Note: the PDK is modified. The flow below ran on ASAP7 with modified .lib files, in which the cells' delays, pin capacitances and power were randomly rescaled. The results are therefore not those of the original ASAP7. The other PDK files (.lef, .gds, wire RC) are unchanged.

==> src/rtl/bus_arb_pkg.sv <==
// Shared types and widths for the two-master bus arbiter.
package bus_arb_pkg;

  localparam int unsigned BUS_ADDR_W  = 16;
  localparam int unsigned BUS_WDATA_W = 32;
  localparam int unsigned BUS_RDATA_W = 64;

  // Ownership encoding; 2'b11 is unused and recovers to ARB_IDLE.
  typedef enum logic [1:0] {
    ARB_IDLE = 2'b00,
    ARB_OWN0 = 2'b01,
    ARB_OWN1 = 2'b10
  } arb_state_t;

endpackage

==> src/rtl/bus_arbiter2_if.sv <==
// One bus channel: request/write/address/data out, grant/read data back.
interface bus_arbiter2_if;
  import bus_arb_pkg::*;

  logic                   req;
  logic                   wr;
  logic [BUS_ADDR_W-1:0]  addr;
  logic [BUS_WDATA_W-1:0] dout;
  logic                   grant;
  logic [BUS_RDATA_W-1:0] din;

  // Side that issues transfers (a master, or the arbiter towards BUS).
  modport master (output req, wr, addr, dout, input grant, din);
  // Side that serves transfers (the arbiter towards a master, or BUS).
  modport slave  (input req, wr, addr, dout, output grant, din);

endinterface

==> src/rtl/bus_arb_hold_cnt.sv <==
// Ownership hold counter: clear, increment, saturate at MAX_HOLD-1.
module bus_arb_hold_cnt #(
  parameter int unsigned MAX_HOLD = 16
) (
  input  logic clk,
  input  logic reset,
  input  logic clr,
  input  logic en,
  output logic at_max
);

  localparam int unsigned    CW    = (MAX_HOLD > 1) ? $clog2(MAX_HOLD) : 1;
  localparam int unsigned    LIM   = (MAX_HOLD == 0) ? 0 : MAX_HOLD - 1;
  localparam logic [CW-1:0]  LIM_V = CW'(LIM);

  logic [CW-1:0] cnt;

  // Count owned cycles; clear has priority, stop at the limit.
  always_ff @(posedge clk) begin
    if (reset || clr) begin
      cnt <= '0;
    end else if (en && (cnt != LIM_V)) begin
      cnt <= cnt + CW'(1);
    end
  end

  assign at_max = (MAX_HOLD != 0) && (cnt == LIM_V);

endmodule

==> src/rtl/bus_arbiter2.sv <==
// Two-master round-robin arbiter in front of the BUS master port.
module bus_arbiter2
  import bus_arb_pkg::*;
#(
  parameter int unsigned MAX_HOLD = 16
) (
  input  logic                  clk,
  input  logic                  reset,
  bus_arbiter2_if.slave         m0,
  bus_arbiter2_if.slave         m1,
  bus_arbiter2_if.master        b,
  output logic [1:0]            arb_state
);

  arb_state_t state, state_nxt;
  logic       last, last_nxt;
  logic       at_max;
  logic       hold_clr;
  logic       hold_en;

  // State and last-owner registers; master 0 wins the first tie.
  always_ff @(posedge clk) begin
    if (reset) begin
      state <= ARB_IDLE;
      last  <= 1'b1;
    end else begin
      state <= state_nxt;
      last  <= last_nxt;
    end
  end

  // Next ownership: idle tie-break on last, release handover, forced handover.
  always_comb begin
    state_nxt = ARB_IDLE;
    last_nxt  = last;
    case (state)
      ARB_IDLE: begin
        if (m0.req && m1.req) state_nxt = last ? ARB_OWN0 : ARB_OWN1;
        else if (m0.req)      state_nxt = ARB_OWN0;
        else if (m1.req)      state_nxt = ARB_OWN1;
        else                  state_nxt = ARB_IDLE;
      end
      ARB_OWN0: begin
        if (!m0.req)               state_nxt = m1.req ? ARB_OWN1 : ARB_IDLE;
        else if (m1.req && at_max) state_nxt = ARB_OWN1;
        else                       state_nxt = ARB_OWN0;
      end
      ARB_OWN1: begin
        if (!m1.req)               state_nxt = m0.req ? ARB_OWN0 : ARB_IDLE;
        else if (m0.req && at_max) state_nxt = ARB_OWN0;
        else                       state_nxt = ARB_OWN1;
      end
      default: state_nxt = ARB_IDLE;
    endcase
    if (state_nxt == ARB_OWN0) last_nxt = 1'b0;
    if (state_nxt == ARB_OWN1) last_nxt = 1'b1;
  end

  // Any state change is an entry, which restarts the hold count.
  assign hold_clr = (state_nxt != state);
  assign hold_en  = (state == ARB_OWN0) || (state == ARB_OWN1);

  bus_arb_hold_cnt #(.MAX_HOLD(MAX_HOLD)) u_hold (
    .clk    (clk),
    .reset  (reset),
    .clr    (hold_clr),
    .en     (hold_en),
    .at_max (at_max)
  );

  // Steer the owner onto BUS and route grant/read data back to it only.
  always_comb begin
    b.req    = 1'b0;
    b.wr     = 1'b0;
    b.addr   = '0;
    b.dout   = '0;
    m0.grant = 1'b0;
    m1.grant = 1'b0;
    m0.din   = '0;
    m1.din   = '0;
    case (state)
      ARB_OWN0: begin
        b.req    = m0.req;
        b.wr     = m0.wr;
        b.addr   = m0.addr;
        b.dout   = m0.dout;
        m0.grant = b.grant;
        m0.din   = b.din;
      end
      ARB_OWN1: begin
        b.req    = m1.req;
        b.wr     = m1.wr;
        b.addr   = m1.addr;
        b.dout   = m1.dout;
        m1.grant = b.grant;
        m1.din   = b.din;
      end
      default: ;
    endcase
  end

  assign arb_state = state;

endmodule

==> src/flat_wrapper.sv <==
// flat-port wrapper written by rule: the top's interface ports become plain ports
module bus_arbiter2_flat import bus_arb_pkg::*;
#(
  parameter int unsigned MAX_HOLD = 16
)
  (clk, reset, arb_state, m0_req, m0_wr, m0_addr, m0_dout, m0_grant, m0_din, m1_req, m1_wr, m1_addr, m1_dout, m1_grant, m1_din, b_req, b_wr, b_addr, b_dout, b_grant, b_din);
  bus_arbiter2_if m0_i ();
  bus_arbiter2_if m1_i ();
  bus_arbiter2_if b_i ();
  input  logic clk;
  input  logic reset;
  output logic [1:0] arb_state;
  input wire logic [$bits(m0_i.req)-1:0] m0_req;
  input wire logic [$bits(m0_i.wr)-1:0] m0_wr;
  input wire logic [$bits(m0_i.addr)-1:0] m0_addr;
  input wire logic [$bits(m0_i.dout)-1:0] m0_dout;
  output wire logic [$bits(m0_i.grant)-1:0] m0_grant;
  output wire logic [$bits(m0_i.din)-1:0] m0_din;
  input wire logic [$bits(m1_i.req)-1:0] m1_req;
  input wire logic [$bits(m1_i.wr)-1:0] m1_wr;
  input wire logic [$bits(m1_i.addr)-1:0] m1_addr;
  input wire logic [$bits(m1_i.dout)-1:0] m1_dout;
  output wire logic [$bits(m1_i.grant)-1:0] m1_grant;
  output wire logic [$bits(m1_i.din)-1:0] m1_din;
  output wire logic [$bits(b_i.req)-1:0] b_req;
  output wire logic [$bits(b_i.wr)-1:0] b_wr;
  output wire logic [$bits(b_i.addr)-1:0] b_addr;
  output wire logic [$bits(b_i.dout)-1:0] b_dout;
  input wire logic [$bits(b_i.grant)-1:0] b_grant;
  input wire logic [$bits(b_i.din)-1:0] b_din;
  assign m0_i.req = m0_req;
  assign m0_i.wr = m0_wr;
  assign m0_i.addr = m0_addr;
  assign m0_i.dout = m0_dout;
  assign m0_grant = m0_i.grant;
  assign m0_din = m0_i.din;
  assign m1_i.req = m1_req;
  assign m1_i.wr = m1_wr;
  assign m1_i.addr = m1_addr;
  assign m1_i.dout = m1_dout;
  assign m1_grant = m1_i.grant;
  assign m1_din = m1_i.din;
  assign b_req = b_i.req;
  assign b_wr = b_i.wr;
  assign b_addr = b_i.addr;
  assign b_dout = b_i.dout;
  assign b_i.grant = b_grant;
  assign b_i.din = b_din;
  bus_arbiter2 #(.MAX_HOLD(MAX_HOLD)) u_core (.clk(clk), .reset(reset), .m0(m0_i), .m1(m1_i), .b(b_i), .arb_state(arb_state));
endmodule
==> config.mk <==
export PLATFORM = asap7
export DESIGN_NAME = bus_arbiter2_flat
export DESIGN_NICKNAME = d
export VERILOG_FILES = /design/src/rtl/bus_arb_pkg.sv /design/src/rtl/bus_arbiter2_if.sv /design/src/rtl/bus_arb_hold_cnt.sv /design/src/rtl/bus_arbiter2.sv /design/src/flat_wrapper.sv
export SDC_FILE = /design/constraint.sdc
export NUM_CORES = 1
export LEC_CHECK = 0
export BUFFER_PORTS_ARGS = -buffer_cell BUFx2_ASAP7_75t_R
export CAP_MARGIN = 0
export CORE_AREA = 1 1 10.9 11.1
export CORNER = TC
export DETAILED_ROUTE_END_ITERATION = 6
export DIE_AREA = 0 0 11.9 12.1
export HOLD_SLACK_MARGIN = 12.0
export PLACE_DENSITY = 0.8
export SLEW_MARGIN = 0
export SYNTH_ARGS = -nofsm -noshare
export SYNTH_HDL_FRONTEND = slang
export SYNTH_HIERARCHICAL = 1
export SYNTH_MINIMUM_KEEP_SIZE = 0
export SYNTH_SLANG_ARGS = --single-unit
export TC_NLDM_LIB_FILES = /design/modified/asap7sc7p5t_AO_RVT_TT_nldm_211120.lib /design/modified/asap7sc7p5t_INVBUF_RVT_TT_nldm_220122.lib /design/modified/asap7sc7p5t_OA_RVT_TT_nldm_211120.lib /design/modified/asap7sc7p5t_SIMPLE_RVT_TT_nldm_211120.lib /design/modified/asap7sc7p5t_SEQ_RVT_TT_nldm_220123.lib
==> constraint.sdc <==
# times in ps, capacitances in fF
create_clock -name clk -period 188 [get_ports clk]
set_clock_uncertainty 5 [all_clocks]
set_input_delay 37.6 -clock clk [delete_from_list [all_inputs] [get_ports clk]]
set_output_delay 37.6 -clock clk [all_outputs]
set_load 1 [all_outputs]
==> asap7_excerpts/config.mk <==
# Excerpt of asap7/config.mk
# A value set with ?= is a default, which the design's own settings replace.
export DONT_USE_CELLS          = *x1p*_ASAP7* *xp*_ASAP7*
export DONT_USE_CELLS          += SDF* ICG*
export IO_PLACER_H             ?= M4
export IO_PLACER_V             ?= M5
export MIN_ROUTING_LAYER       ?= M2
export MIN_CLK_ROUTING_LAYER   ?= M4
export MAX_ROUTING_LAYER       ?= M7
==> asap7_excerpts/tech.lef <==
# Excerpt of asap7/lef/asap7_tech_1x_201209.lef
LAYER M2
  TYPE ROUTING ;
  DIRECTION HORIZONTAL ;
  WIDTH 0.018 ;
  PITCH 0.045 0.036 ;
END M2
LAYER M3
  TYPE ROUTING ;
  DIRECTION VERTICAL ;
  PITCH 0.036 ;
  WIDTH 0.018 ;
END M3
LAYER M4
  TYPE ROUTING ;
  DIRECTION HORIZONTAL ;
  PITCH 0.048 ;
  WIDTH 0.024 ;
END M4
LAYER M5
  TYPE ROUTING ;
  DIRECTION VERTICAL ;
  PITCH 0.048 ;
  WIDTH 0.024 ;
END M5
LAYER M6
  TYPE ROUTING ;
  DIRECTION HORIZONTAL ;
  PITCH 0.064 ;
  WIDTH 0.032 ;
END M6
LAYER M7
  TYPE ROUTING ;
  DIRECTION VERTICAL ;
  PITCH 0.064 ;
  WIDTH 0.032 ;
  TYPE ROUTING ;
  DIRECTION VERTICAL ;
END M7
# Excerpt of asap7/lef/asap7sc7p5t_28_R_1x_220121a.lef
SITE asap7sc7p5t
  CLASS CORE ;
  SIZE 0.054 BY 0.270 ;
END asap7sc7p5t
==> asap7_excerpts/setRC.tcl <==
# Excerpt of asap7/setRC.tcl
# Resistance in kohm and capacitance in fF, per um of wire. Final timing uses extracted values instead.
set_layer_rc -layer M2 -resistance 4.62311E-02 -capacitance 1.84542E-01
set_layer_rc -layer M3 -resistance 3.63251E-02 -capacitance 1.53955E-01
set_layer_rc -layer M4 -resistance 2.03083E-02 -capacitance 1.89434E-01
set_layer_rc -layer M5 -resistance 1.93005E-02 -capacitance 1.71593E-01
set_layer_rc -layer M6 -resistance 1.18619E-02 -capacitance 1.76146E-01
set_layer_rc -layer M7 -resistance 1.25311E-02 -capacitance 1.47030E-01
set_wire_rc -signal -resistance 3.23151E-02 -capacitance 1.73323E-01
set_wire_rc -clock -resistance 5.13971E-02 -capacitance 1.44549E-01
==> asap7_excerpts/modified/cells.lib <==
/* Modified .lib (not the original ASAP7 values) */
/* An excerpt, not the whole library; the values are the modified ones that the flow read. It holds,
   for a selection of cell families, the type with the most instances after synthesis of the first
   run. Some cells of the worst setup path after layout of the first run are included. Some of that
   path's arcs have their delay table, with only the index points near the path's slews and loads.
   The other tables are samples, cut to their first index points. All files have the units and
   conditions of the first. Everything else is left out. */
/* /design/modified/asap7sc7p5t_AO_RVT_TT_nldm_211120.lib (modified) */
library (asap7sc7p5t_AO_RVT_TT_nldm_211120) {
  delay_model : table_lookup;
  capacitive_load_unit (1,ff);
  leakage_power_unit : "1pW";
  time_unit : "1ps";
  voltage_unit : "1V";
  nom_voltage : 0.7;
  lu_table_template (delay_template_7x7_x1) {
    variable_1 : input_net_transition;
    variable_2 : total_output_net_capacitance;
  }
  power_lut_template (power_template_7x7_x1) {
    variable_1 : input_transition_time;
    variable_2 : total_output_net_capacitance;
  }
  cell (AO22x2_ASAP7_75t_R) {
    area : 0.1458;
    leakage_power () {
      value : 189.949;
    }
    pin (Y) {
      direction : output;
      function : "(A1 * A2) + (B1 * B2)";
      timing () {
        related_pin : "A1";
        timing_sense : positive_unate;
        timing_type : combinational;
        cell_rise (delay_template_7x7_x1) {
          index_1 ("5, 10");
          index_2 ("1.44, 2.88, 5.76");
          values ( \
            "12.2122, 14.315, 17.906", \
            "12.8671, 14.968, 18.5587" \
          );
        }
      }
      internal_power () {
        related_pin : "B2";
        when : "(!A1 * !A2 * B1)";
        rise_power (power_template_7x7_x1) {
          index_1 ("5, 10");
          index_2 ("1.44, 2.88");
          values ( \
            "0.131616, 0.138048", \
            "0.128546, 0.134543" \
          );
        }
      }
    }
    pin (A1) {
      direction : input;
      capacitance : 0.443869;
    }
    pin (A2) {
      direction : input;
      capacitance : 0.48605;
    }
    pin (B1) {
      direction : input;
      capacitance : 0.475115;
    }
    pin (B2) {
      direction : input;
      capacitance : 0.508855;
    }
  }
}
/* /design/modified/asap7sc7p5t_INVBUF_RVT_TT_nldm_220122.lib (modified) */
library (asap7sc7p5t_INVBUF_RVT_TT_nldm_211120) {
  lu_table_template (delay_template_7x7_x1) {
    variable_1 : input_net_transition;
    variable_2 : total_output_net_capacitance;
  }
  power_lut_template (power_template_7x7_x1) {
    variable_1 : input_transition_time;
    variable_2 : total_output_net_capacitance;
  }
  cell (BUFx10_ASAP7_75t_R) {
    area : 0.20412;
    pin (Y) {
      direction : output;
      function : "A";
      timing () {
        related_pin : "A";
        timing_sense : positive_unate;
        timing_type : combinational;
        cell_rise (delay_template_7x7_x1) {
          index_1 ("5, 10");
          index_2 ("23.04, 46.08");
          values ( \
            "20.3916, 27.5108", \
            "21.5902, 28.7172" \
          );
        }
      }
    }
    pin (A) {
      direction : input;
      capacitance : 1.11038;
    }
  }
  cell (BUFx2_ASAP7_75t_R) {
    area : 0.0729;
    leakage_power () {
      value : 145.976;
    }
    pin (Y) {
      direction : output;
      function : "A";
      timing () {
        related_pin : "A";
        timing_sense : positive_unate;
        timing_type : combinational;
        cell_rise (delay_template_7x7_x1) {
          index_1 ("5, 10");
          index_2 ("1.44, 2.88, 5.76");
          values ( \
            "12.3402, 14.7562, 19.1099", \
            "13.6355, 16.0008, 20.4342" \
          );
        }
      }
      internal_power () {
        related_pin : "A";
        rise_power (power_template_7x7_x1) {
          index_1 ("5, 10, 20");
          index_2 ("1.44, 2.88");
          values ( \
            "0.102538, 0.107441", \
            "0.100387, 0.104884", \
            "0.095911, 0.0987813" \
          );
        }
      }
    }
    pin (A) {
      direction : input;
      capacitance : 0.491537;
    }
  }
  cell (BUFx3_ASAP7_75t_R) {
    area : 0.08748;
    pin (Y) {
      direction : output;
      function : "A";
      timing () {
        related_pin : "A";
        timing_sense : positive_unate;
        timing_type : combinational;
        cell_rise (delay_template_7x7_x1) {
          index_1 ("20, 40, 80");
          index_2 ("1.44, 2.88, 5.76");
          values ( \
            "14.6875, 16.3948, 19.4119", \
            "18.4515, 20.2097, 23.2772", \
            "23.532, 25.3858, 28.4818" \
          );
        }
      }
    }
    pin (A) {
      direction : input;
      capacitance : 0.579223;
    }
  }
  cell (INVx1_ASAP7_75t_R) {
    area : 0.04374;
    leakage_power () {
      value : 78.273;
    }
    pin (Y) {
      direction : output;
      function : "!A";
      timing () {
        related_pin : "A";
        timing_sense : negative_unate;
        timing_type : combinational;
        cell_rise (delay_template_7x7_x1) {
          index_1 ("5, 10");
          index_2 ("0.72, 1.44, 2.88");
          values ( \
            "3.868, 5.5111, 8.72228", \
            "4.87164, 6.5049, 9.69522" \
          );
        }
      }
    }
    pin (A) {
      direction : input;
      capacitance : 0.607529;
    }
  }
}
/* /design/modified/asap7sc7p5t_OA_RVT_TT_nldm_211120.lib (modified) */
library (asap7sc7p5t_OA_RVT_TT_nldm_211120) {
  lu_table_template (delay_template_7x7_x1) {
    variable_1 : input_net_transition;
    variable_2 : total_output_net_capacitance;
  }
  cell (OA211x2_ASAP7_75t_R) {
    area : 0.11664;
    leakage_power () {
      value : 236.085;
    }
    pin (Y) {
      direction : output;
      function : "(A1 * B * C) + (A2 * B * C)";
      timing () {
        related_pin : "A1";
        timing_sense : positive_unate;
        timing_type : combinational;
        cell_rise (delay_template_7x7_x1) {
          index_1 ("5, 10");
          index_2 ("1.44, 2.88");
          values ( \
            "22.4023, 25.9675", \
            "23.6022, 27.1719" \
          );
        }
      }
    }
    pin (A1) {
      direction : input;
      capacitance : 0.488092;
    }
    pin (A2) {
      direction : input;
      capacitance : 0.516908;
    }
    pin (B) {
      direction : input;
      capacitance : 0.393812;
    }
    pin (C) {
      direction : input;
      capacitance : 0.404454;
    }
  }
}
/* /design/modified/asap7sc7p5t_SIMPLE_RVT_TT_nldm_211120.lib (modified) */
library (asap7sc7p5t_SIMPLE_RVT_TT_nldm_211120) {
  lu_table_template (delay_template_7x7_x1) {
    variable_1 : input_net_transition;
    variable_2 : total_output_net_capacitance;
  }
  power_lut_template (power_template_7x7_x1) {
    variable_1 : input_transition_time;
    variable_2 : total_output_net_capacitance;
  }
  cell (AND3x1_ASAP7_75t_R) {
    area : 0.08748;
    leakage_power () {
      value : 166.254;
    }
    pin (Y) {
      direction : output;
      function : "(A * B * C)";
      timing () {
        related_pin : "A";
        timing_sense : positive_unate;
        timing_type : combinational;
        cell_rise (delay_template_7x7_x1) {
          index_1 ("40, 80");
          index_2 ("0.72, 1.44");
          values ( \
            "18.2534, 20.5139", \
            "22.1409, 24.4059" \
          );
        }
      }
      internal_power () {
        related_pin : "C";
        rise_power (power_template_7x7_x1) {
          index_1 ("5, 10, 20");
          index_2 ("0.72, 1.44, 2.88");
          values ( \
            "0.0894193, 0.0933199, 0.0975124", \
            "0.0864788, 0.0902007, 0.0944183", \
            "0.0821438, 0.0855207, 0.0876157" \
          );
        }
      }
    }
    pin (A) {
      direction : input;
      capacitance : 0.477702;
    }
    pin (B) {
      direction : input;
      capacitance : 0.447942;
    }
    pin (C) {
      direction : input;
      capacitance : 0.447355;
    }
  }
  cell (NAND2x1_ASAP7_75t_R) {
    area : 0.08748;
    leakage_power () {
      value : 111.307;
    }
    pin (Y) {
      direction : output;
      function : "(!A) + (!B)";
      timing () {
        related_pin : "A";
        timing_sense : negative_unate;
        timing_type : combinational;
        cell_rise (delay_template_7x7_x1) {
          index_1 ("5, 10, 20");
          index_2 ("0.72, 1.44");
          values ( \
            "8.09414, 10.4062", \
            "9.43215, 11.8201", \
            "12.2855, 14.6285" \
          );
        }
      }
    }
    pin (A) {
      direction : input;
      capacitance : 0.732735;
    }
    pin (B) {
      direction : input;
      capacitance : 0.732845;
    }
  }
  cell (NOR2x1_ASAP7_75t_R) {
    area : 0.08748;
    leakage_power () {
      value : 87.8072;
    }
    pin (Y) {
      direction : output;
      function : "(!A * !B)";
      timing () {
        related_pin : "A";
        timing_sense : negative_unate;
        timing_type : combinational;
        cell_rise (delay_template_7x7_x1) {
          index_1 ("5, 10, 20");
          index_2 ("0.72, 1.44, 2.88");
          values ( \
            "7.21701, 9.39869, 13.6966", \
            "8.38622, 10.5851, 14.9054", \
            "10.2426, 12.6894, 17.0329" \
          );
        }
      }
    }
    pin (A) {
      direction : input;
      capacitance : 0.781061;
    }
    pin (B) {
      direction : input;
      capacitance : 0.7934;
    }
  }
  cell (OR2x2_ASAP7_75t_R) {
    area : 0.08748;
    leakage_power () {
      value : 118.647;
    }
    pin (Y) {
      direction : output;
      function : "(A) + (B)";
      timing () {
        related_pin : "A";
        timing_sense : positive_unate;
        timing_type : combinational;
        cell_rise (delay_template_7x7_x1) {
          index_1 ("5, 10");
          index_2 ("1.44, 2.88");
          values ( \
            "11.5879, 13.7008", \
            "12.6928, 14.8157" \
          );
        }
      }
    }
    pin (A) {
      direction : input;
      capacitance : 0.53712;
    }
    pin (B) {
      direction : input;
      capacitance : 0.55201;
    }
  }
}
/* /design/modified/asap7sc7p5t_SEQ_RVT_TT_nldm_220123.lib (modified) */
library (asap7sc7p5t_SEQ_RVT_TT_nldm_220123) {
  lu_table_template (delay_template_7x7) {
    variable_1 : input_net_transition;
    variable_2 : total_output_net_capacitance;
  }
  cell (DFFHQNx1_ASAP7_75t_R) {
    area : 0.2916;
    leakage_power () {
      value : 218.25;
    }
    pin (QN) {
      direction : output;
      function : "IQN";
      timing () {
        related_pin : "CLK";
        timing_sense : non_unate;
        timing_type : rising_edge;
        cell_rise (delay_template_7x7) {
          index_1 ("5, 10, 20");
          index_2 ("0.72, 1.44, 2.88");
          values ( \
            "33.2888, 36.7485, 42.3834", \
            "34.514, 37.9777, 43.6137", \
            "36.8274, 40.2921, 45.9275" \
          );
        }
      }
    }
    pin (CLK) {
      direction : input;
      capacitance : 0.351305;
    }
    pin (D) {
      direction : input;
      capacitance : 0.413528;
    }
    ff (IQN,IQNN) {
      clocked_on : "CLK";
      next_state : "!D";
    }
  }
}
# results with the modified .lib
---- Use of the excerpt's cells after synthesis of the first run ----
cells by type
  cell                           number  area (sq um)
  AND3x1                         137     11.985
  AO22x2                         50      7.290
  BUFx2                          31      2.260
  INVx1                          10      0.437
  DFFHQNx1                       7       2.041
  BUFx3                          7       0.612
  NOR2x1                         4       0.350
  OA211x2                        3       0.350
  NAND2x1                        3       0.262
  OR2x2                          2       0.175
  types not in the excerpt (12)  19      1.997
  all cells                      273     27.760

---- Slew, load and delay along the final worst setup path of the first run ----
Loads are pin plus wire capacitance. Wire resistance can move a delay away from a plain table lookup.
launch
  path kind ............................... reg-to-output
  clock arrival at the launching flip-flop .. 25.2 ps
arcs
  cell      pins     edges       input wire delay (ps)  input transition (ps)  fanout  load capacitance (fF)  cell delay (ps)  arrival at the output (ps)
  DFFHQNx1  CLK->QN  rise->rise  0.0                    9.7                    3       2.36                   41.4             66.6
  BUFx3     A->Y     rise->rise  0.1                    23.5                   2       1.81                   15.8             82.4
  BUFx10    A->Y     rise->rise  0.1                    7.3                    54      32.28                  20.1             102.6
  AND3x1    A->Y     rise->rise  10.5                   42.3                   1       0.75                   18.6             131.7
  BUFx2     A->Y     rise->rise  0.1                    8.1                    1       1.32                   12.9             144.7
end of the path
  arrival time ............................ 144.8 ps
  required time ........................... 145.4 ps
  setup slack ............................. 0.6 ps

# results with the modified .lib
==> results of run 1 <==
[report_power, final]
part / switching, mW / leakage (nW) / internal (mW) / total [mW]
Combinational: 0.111 / 68.2 / 0.111 / 0.222
Clock: 0.0139 / 0.292 / 0.0127 / 0.0266
Sequential: 0.00129 / 1.47 / 0.0314 / 0.0327
[cells by family after synthesis]
group | after synthesis
AO/OA/AOI/OAI | 63
buffers and inverters | 51
flip-flops | 7
AND/OR/NAND/NOR | 152
[cells in the mapped netlist]
cell type / n / share of area [%]
INVx2: 1 / 0.21
AO221x1: 2 / 1.1
BUFx2: 31 / 8.1
OAI21x1: 2 / 0.84
AOI21x1: 1 / 0.42
BUFx6f: 1 / 0.53
AND2x2: 3 / 0.95
OR2x2: 2 / 0.63
AND4x1: 1 / 0.37
BUFx4f: 1 / 0.42
OR4x1: 1 / 0.37
AO21x1: 4 / 1.3
BUFx3: 7 / 2.2
AO22x2: 50 / 26
OR5x1: 1 / 0.42
INVx1: 10 / 1.6
NAND2x1: 3 / 0.95
NOR2x1: 4 / 1.3
AND3x1: 137 / 43
DFFHQNx1: 7 / 7.4
OA21x2: 1 / 0.37
OA211x2: 3 / 1.3
[flip-flops by register name, indices dropped and copies added, names as in the netlist]
register and count:
u_core/u_hold/cnt 4, u_core/last 1, u_core/arb_state 2
[area by class of cell]
| cell class | instances | area share [%] |
|---|---|---|
| inverter | 11 | 0.919 |
| timing repair buffer | 369 | 51.2 |
| sequential | 7 | 3.68 |
| clock buffer | 4 | 0.525 |
| multi-input combinational | 215 | 39.8 |
| tap | 74 | 3.89 |
[how the worst min path moves through the flow]
| stage | from | to | slack [ps] |
|---|---|---|---|
| after CTS | reset | u_core/arb_state[0] | 19 |
| after detailed placement | u_core/last | u_core/last | 41 |
| final | reset | u_core/arb_state[0] | 20 |
| after global placement | u_core/last | u_core/last | 39 |
| after floorplan | reset | u_core/arb_state[0] | 30 |
| after global routing | reset | u_core/arb_state[0] | 18 |
[metrics by stage]
stage	cells	hold WS [ps]	setup slack [ps]	cell area, µm²
6_report	680	19.7	0.591	55.5
5_1_grt	680	18.4	-0.888	55.5
4_1_cts	677	19.0	-0.375	54.4
3_5_place_dp	672	40.6	18.1	54.0
3_3_place_gp	672	38.6	21.9	54.0
2_1_floorplan	273	30.2	18.1	27.8
[layer usage]
metal  part of all wire (%)  wire, µm  track usage (%)  vias up
M1                        -         -                -     1697
M2                       27       407             20.4     2025
M3                       41       608             20.7      499
M4                       22       328             10.4      163
M5                      9.2       136             5.46        2
M6                        0         0                0        2
M7                        0         0                0        -
[repair_timing]
action,4_1_cts,5_1_grt
endpoints found under the setup margin,21,138
setup buffers,1,1
resized for setup,0,20
cloned,0,2
pin swaps,0,0
==> impl_table.tex, run 1 <==
\begin{tabular}{lr}
\hline
Metric & Value \\
\hline
\multicolumn{2}{l}{\textbf{CTS}} \\
\quad CTS sink cnt & 7 \\
\quad Total CTS buffers & 3 \\
\quad CTS tree & built \\
\quad Max Buffers Root-to-Sink & 2 \\
\quad Clock latency on the worst-skew pair & 25 ps \\
\quad Number of hold buffers added after CTS & 0 \\
\quad H-tree depth & 1 \\
\quad Clock-pin slew on the worst setup and hold paths & 10 ps \\
\quad Clk Tree Root Cell & BUFx2 \\
\multicolumn{2}{l}{\textbf{Critical path}} \\
\quad Largest driver fanout on the critical path & 54 \\
\quad R2r setup slk & 12 ps \\
\quad Nature of the critical path startpoint & flip-flop \\
\quad Crit. End Element & output pin \\
\quad Number of buffer and inverter stages on the critical path & 3 \\
\quad Critical R2R Capture & u\_core/u\_hold/cnt[3] \\
\quad Stage delay of the slowest cell on the critical path & 41 ps \\
\quad Top delay family on crit path & buffers and inverters \\
\quad Crit-path slowest cell & DFFHQNx1 \\
\quad Required time of the critical path & 145 ps \\
\quad R2R depth & 8 \\
\quad CP endpoint & m0\_din[9] \\
\quad Arrival time worst endpoint & 145 ps \\
\quad Cell depth of the worst setup path & 4 \\
\quad CP Cell Sequence & BUFx3, BUFx10, AND3x1, BUFx2 \\
\quad CP Class & flip-flop to output pin \\
\quad Worst setup path start & u\_core/arb\_state[1] \\
\quad Launch instance of the worst register-to-register path & u\_core/arb\_state[1] \\
\multicolumn{2}{l}{\textbf{Yosys}} \\
\quad Simple-Gate Fraction of Synth Area & 48.1\% \\
\quad Fraction of the yosys area taken by sequential cells & 7.35\% \\
\quad Yosys synthesis warning count & 34 \\
\quad Number of distinct library cell variants in the gate-level netlist after synthesis & 22 \\
\quad Fraction of synthesized cell area in xor and xnor cells & 0\% \\
\quad Avg Inst Size Synth & 0.102 µm² \\
\quad Flip-flop and latch count after synthesis & 7 \\
\quad Count of mapped cells out of synthesis & 273 \\
\quad Mapped cell area & 27.8 µm² \\
\quad Area fraction in compound gates after synthesis & 31.5\% \\
\quad Dominant combinational cell family by area after synthesis & simple AND/OR/NAND/NOR gates \\
\quad Adder-cell share of the synthesized area & 0\% \\
\quad Number of nets produced by synthesis & 440 \\
\multicolumn{2}{l}{\textbf{Die}} \\
\quad Initial core utilization & 28.3\% \\
\quad I/O Pins & 349 \\
\quad Number of rows created at floorplan & 37 \\
\quad Chip width & 11.9 µm \\
\quad Die Area & 144 µm² \\
\quad Core outline area & 98.2 µm² \\
\quad Die Y-Extent & 12.1 µm \\
\multicolumn{2}{l}{\textbf{Global routing}} \\
\quad Via count of the first global-routing pass & 4196 \\
\quad Pin count of the biggest net entering global routing & 55 \\
\quad Overall fraction of global-route tracks in use & 11.4\% \\
\quad Aggregate global routing overflow & 0 \\
\quad Wire length of the first global-routing pass & 2150 µm \\
\multicolumn{2}{l}{\textbf{Final layout}} \\
\quad Post-layout util & 56.6\% \\
\quad ANT cells & 0 \\
\quad Post-synthesis to final-layout area growth & 100\% \\
\quad Most common library cell in the layout ignoring fill and taps & BUFx2 \\
\quad Fillers & 518 \\
\quad Fraction of final layout cells sized beyond drive strength 1 & 71.6\% \\
\quad Number of nets in the layout & 774 \\
\quad Multi-input logic area & 22.1 µm² \\
\quad Reg area & 2.04 µm² \\
\quad Most frequent cells in the layout & BUFx2 (353), AND3x1 (137), AO22x2 (50), INVx1 (9) \\
\multicolumn{2}{l}{\textbf{Routing}} \\
\quad Routed wirelength normalized by instance count & 2.18 µm \\
\quad DRC violation total after the first TritonRoute iteration & 82 \\
\quad Wirelength, routed & 1480 µm \\
\quad DRC violations left & 0 \\
\quad Antenna-violating nets left & 0 \\
\quad Via count & 4388 \\
\quad Average vias per placed instance & 6.45 \\
\quad Length of the first detailed-routing pass in iterations & 4 \\
\multicolumn{2}{l}{\textbf{STA}} \\
\quad Least-Margin Pin Slew & 52.3 ps \\
\quad Worst rel slew slack & 83.7\% \\
\quad Setup violations, final & 0 \\
\quad Unrepaired setup endpoints after global routing & yes \\
\quad Portion of the clock cycle consumed by the worst path in the final layout & 99.7\% \\
\quad Fmax & 5.34 GHz \\
\quad Hold Vio Cnt, Final & 0 \\
\quad Clock period minus worst slack & 187 ps \\
\quad Pins over their slew limit & 0 \\
\quad Sum of negative setup slack & 0 ps \\
\multicolumn{2}{l}{\textbf{Min path}} \\
\quad Hold Path Class & input pin to flip-flop \\
\quad Number of cells on the worst hold path & 2 \\
\multicolumn{2}{l}{\textbf{Run status}} \\
\quad Outcome & completed \\
\multicolumn{2}{l}{\textbf{Power}} \\
\quad Total leakage power & 69.9 nW \\
\quad Maximum vdd ir drop & 1.69 mV \\
\quad Overall power after layout & 0.281 mW \\
\quad Power density over cell area & 5060 nW/µm² \\
\multicolumn{2}{l}{\textbf{Place}} \\
\quad Port Buffer Count & 348 \\
\quad Gp weighted congestion & 0.595 \\
\quad Half-perimeter wire length of the detailed placement result & 1270 µm \\
\multicolumn{2}{l}{\textbf{Run}} \\
\quad Number of max-cap violations & 0 \\
\hline
\end{tabular}
Note: power is estimated with default switching activity, not from simulation.
==> inputs of run 2 (changes only) <==
Settings changed: CORE_AREA 1 1 10.9 11.1 to 1 1 11.1 11.3, DIE_AREA 0 0 11.9 12.1 to 0 0 12.1 12.3, PLACE_DENSITY 0.8 to 0.78, SYNTH_HIERARCHICAL 1 to default, SYNTH_MINIMUM_KEEP_SIZE 0 to default.
# results with the modified .lib
==> impl_table.tex, run 2 <==
\begin{tabular}{lr}
\hline
Metric & Value \\
\hline
\multicolumn{2}{l}{\textbf{Critical path}} \\
\quad Required time of the critical path & 145 ps (about the same) \\
\quad CP Class & flip-flop to output pin (unchanged) \\
\quad R2R depth & 6 (was 8) \\
\quad Stage delay of the slowest cell on the critical path & 45 ps (was 41 ps) \\
\quad R2r setup slk & 5 ps (was 12 ps) \\
\quad Critical R2R Capture & u\_core.u\_hold.cnt[2] (was u\_core/u\_hold/cnt[3]) \\
\quad Largest driver fanout on the critical path & 53 (was 54) \\
\quad Crit. End Element & output pin (unchanged) \\
\quad CP Cell Sequence & BUFx5, AND3x1, BUFx2 (was BUFx3, BUFx10, AND3x1, BUFx2) \\
\quad Arrival time worst endpoint & 152 ps (was 145 ps) \\
\quad Launch instance of the worst register-to-register path & u\_core.arb\_state[1] (was u\_core/arb\_state[1]) \\
\quad CP endpoint & m1\_din[24] (was m0\_din[9]) \\
\quad Crit-path slowest cell & DFFHQNx1 (unchanged) \\
\quad Nature of the critical path startpoint & flip-flop (unchanged) \\
\quad Worst setup path start & u\_core.arb\_state[0] (was u\_core/arb\_state[1]) \\
\multicolumn{2}{l}{\textbf{Final layout}} \\
\quad Flip-flop count of the largest register, all copies and words added & 4 (unchanged) \\
\quad Post-layout util & 55.7\% (was 56.6\%) \\
\quad Fillers & 580 (was 518) \\
\quad Number of non-filler instances in the completed layout & 681 (was 680) \\
\quad Final standard cell area without fillers & 55.9 µm² (was 55.5 µm²) \\
\quad Number of nets in the layout & 775 (was 774) \\
\quad Multi-input logic area & 22.8 µm² (was 22.1 µm²) \\
\quad Post-synthesis to final-layout area growth & 97.9\% (was 100\%) \\
\quad Most frequent cells in the layout & BUFx2 (326), AND3x1 (131), AO22x1 (50), BUFx3 (33), DFFHQNx1 (7) (was BUFx2 (353), AND3x1 (137), AO22x2 (50), INVx1 (9)) \\
\quad Fraction of final layout cells sized beyond drive strength 1 & 64.4\% (was 71.6\%) \\
\quad Most common library cell in the layout ignoring fill and taps & BUFx2 (unchanged) \\
\quad Most flops, register & u\_core.u\_hold.cnt (was u\_core/u\_hold/cnt) \\
\quad Reg area & 2.04 µm² (unchanged) \\
\quad ANT cells & 0 (unchanged) \\
\multicolumn{2}{l}{\textbf{Run}} \\
\quad Number of max-cap violations & 0 (unchanged) \\
\multicolumn{2}{l}{\textbf{Routing}} \\
\quad Routed wirelength normalized by instance count & 2.40 µm (was 2.18 µm) \\
\quad Average vias per placed instance & 6.87 (was 6.45) \\
\quad Wirelength, routed & 1640 µm (was 1480 µm) \\
\quad Antenna-violating nets left & 0 (unchanged) \\
\quad DRC violations left & 0 (unchanged) \\
\quad Length of the first detailed-routing pass in iterations & 4 (unchanged) \\
\quad DRC violation total after the first TritonRoute iteration & 145 (was 82) \\
\quad Via count & 4680 (was 4388) \\
\multicolumn{2}{l}{\textbf{Yosys}} \\
\quad Fraction of the yosys area taken by sequential cells & 7.23\% (was 7.35\%) \\
\quad Area contributors post-synth & AND3x1 (41\%), AO22x1 (24\%), BUFx2 (10\%), DFFHQNx1 (7.2\%), OAI21x1 (2.1\%) (was AND3x1 (43\%), AO22x2 (26\%), BUFx2 (8.1\%), DFFHQNx1 (7.4\%), BUFx3 (2.2\%)) \\
\quad Cell types with the highest counts after synthesis & AND3x1 (131), AO22x1 (51), BUFx2 (40) (was AND3x1 (137), AO22x2 (50), BUFx2 (31)) \\
\quad Async S/R FF share, synth & 0\% (unchanged) \\
\quad Leading register cell type out of synthesis & DFFHQNx1 (unchanged) \\
\quad Mapped cell area & 28.2 µm² (was 27.8 µm²) \\
\quad Number of distinct library cell variants in the gate-level netlist after synthesis & 25 (was 22) \\
\quad Top cell type's share of synthesized area & 40.6\% (was 43.2\%) \\
\quad Number of nets produced by synthesis & 445 (was 440) \\
\quad Avg Inst Size Synth & 0.102 µm² (about the same) \\
\quad Count of mapped cells out of synthesis & 278 (was 273) \\
\quad Cell type with the largest total area after synthesis & AND3x1 (unchanged) \\
\quad Flip-flop and latch count after synthesis & 7 (unchanged) \\
\quad Yosys synthesis warning count & 1 (was 34) \\
\quad Cell with the most instances after synthesis & AND3x1 (unchanged) \\
\multicolumn{2}{l}{\textbf{CTS}} \\
\quad CTS sink cnt & 7 (unchanged) \\
\quad Clock latency on the worst-skew pair & 26 ps (was 25 ps) \\
\quad Clock-pin slew on the worst setup and hold paths & 10 ps (about the same) \\
\quad Max Buffers Root-to-Sink & 2 (unchanged) \\
\quad Number of hold buffers added after CTS & 0 (unchanged) \\
\quad H-tree depth & 1 (unchanged) \\
\quad Clk Tree Root Cell & BUFx2 (unchanged) \\
\quad Total CTS buffers & 3 (unchanged) \\
\quad CTS tree & built (unchanged) \\
\multicolumn{2}{l}{\textbf{Die}} \\
\quad Chip width & 12.1 µm (was 11.9 µm) \\
\quad Die Area & 149 µm² (was 144 µm²) \\
\quad Die Y-Extent & 12.3 µm (was 12.1 µm) \\
\quad I/O Pins & 349 (unchanged) \\
\quad Number of rows created at floorplan & 37 (unchanged) \\
\quad Initial core utilization & 28.1\% (was 28.3\%) \\
\quad Core outline area & 100 µm² (was 98.2 µm²) \\
\multicolumn{2}{l}{\textbf{Place}} \\
\quad Placed cells & 674 (was 672) \\
\quad Half-perimeter wire length of the detailed placement result & 1370 µm (was 1270 µm) \\
\quad Port Buffer Count & 348 (unchanged) \\
\quad Gp weighted congestion & 0.596 (was 0.595) \\
\quad Placed instance area & 54.1 µm² (was 54.0 µm²) \\
\multicolumn{2}{l}{\textbf{STA}} \\
\quad Least setup slack across all paths after layout & -6.72 ps (was 0.591 ps) \\
\quad Least-Margin Pin Slew & 66.5 ps (was 52.3 ps) \\
\quad Setup violations, final & 59 (was 0) \\
\quad Worst rel slew slack & 79.2\% (was 83.7\%) \\
\quad Hold Vio Cnt, Final & 0 (unchanged) \\
\quad Clock period minus worst slack & 195 ps (was 187 ps) \\
\quad Portion of the clock cycle consumed by the worst path in the final layout & 104\% (was 99.7\%) \\
\quad Unrepaired setup endpoints after global routing & yes (unchanged) \\
\quad Fmax & 5.14 GHz (was 5.34 GHz) \\
\quad Hold Slack & 25.8 ps (was 19.7 ps) \\
\quad Pins over their slew limit & 0 (unchanged) \\
\multicolumn{2}{l}{\textbf{Power}} \\
\quad Maximum vdd ir drop & 1.88 mV (was 1.69 mV) \\
\quad Power density over cell area & 5530 nW/µm² (was 5060 nW/µm²) \\
\quad Total leakage power & 68.5 nW (was 69.9 nW) \\
\multicolumn{2}{l}{\textbf{Global routing}} \\
\quad Aggregate global routing overflow & 0 (unchanged) \\
\quad Wire length of the first global-routing pass & 2320 µm (was 2150 µm) \\
\quad Via count of the first global-routing pass & 4300 (was 4196) \\
\quad Pin count of the biggest net entering global routing & 54 (was 55) \\
\quad Overall fraction of global-route tracks in use & 11.9\% (was 11.4\%) \\
\multicolumn{2}{l}{\textbf{Run status}} \\
\quad Outcome & finished, violations left (was completed) \\
\quad Violations in the final reports & setup timing \\
\multicolumn{2}{l}{\textbf{Min path}} \\
\quad Number of cells on the worst hold path & 3 (was 2) \\
\quad Hold Path Class & input pin to flip-flop (unchanged) \\
\hline
\end{tabular}
## run 2: cell types whose count changed after synthesis, moves of 3 or more
cell | previous run | this run
AND2x2 | 3 | 6
AND3x1 | 137 | 131
AO21x1 | 4 | 1
AO22x1 | 0 | 51
AO22x2 | 50 | 0
BUFx2 | 31 | 40
BUFx3 | 7 | 0
INVx1 | 10 | 7
OAI21x1 | 2 | 5
## run 2: per-stage QoR
stage / TNS [ps] / total power [mW] / worst slack, ps
4_1_cts: -16.7 / 0.299 / -2.29
6_report: -117 / 0.309 / -6.72
3_5_place_dp: 0 / 0.271 / 19.3
3_3_place_gp: 0 / 0.268 / 22.3
2_1_floorplan: 0 / 0.163 / 16.9
5_1_grt: -308 / 0.325 / -6.16
## run 2: cell families (layout without fill, tap and decap cells)
kind of cell    count (synthesis)  in the layout  share of synthesized area (%)
simple gates                  154            154                           48.8
compound gates                 67             67                           31.0
buf+inv                        49            378                           12.4
flops                           7              7                           7.23
xor+xnor                        1              1                          0.568
## run 2: worst min-delay path by stage
stage / startpoint / to / slack, ps
floorplan: reset / u_core.arb_state[0] / 40
global placement: u_core.u_hold.cnt[1] / u_core.u_hold.cnt[1] / 46
detailed placement: u_core.last / u_core.last / 46
CTS: reset / u_core.arb_state[1] / 26
global route: reset / u_core.arb_state[1] / 26
finish: reset / u_core.arb_state[1] / 26
## run 2: layout make-up
type                            instances  share of cell area, %
Clock buffer                            4                  0.522
Sequential cell                         7                   3.65
Tap cell                               74                   3.86
Timing Repair Buffer                  367                   50.5
Inverter                                7                  0.600
Multi-Input combinational cell        222                   40.8
## run 2: layer usage
layer | wire, µm | share of wire [%] | GRT usage [%]
M7 | 0 | 0 | 0
M4 | 224 | 14 | 5.82
M2 | 515 | 31 | 24.1
M6 | 0 | 0 | 0
M3 | 705 | 43 | 22.2
M5 | 190 | 12 | 6.65
## run 2: timing repair
action,CTS,global route
endpoints found under the hold margin,0,0
setup buffers,0,1
setup endpoints to repair,106,171
pin swaps,0,1
cloned,0,2
gates resized for setup,6,50
## run 2: critical path: cells and delay by family (launching register included)
| family | cells | cell delay, ps |
|---|---|---|
| DFF | 1 | 45 |
| buffers and inverters | 2 | 45 |
| and+or+nand+nor | 1 | 21 |
## run 2: power by group
group	switching [mW]	internal, mW	total [mW]
combinational	0.127	0.119	0.246
sequential	0.00286	0.0321	0.0349
clock	0.0150	0.0127	0.0277
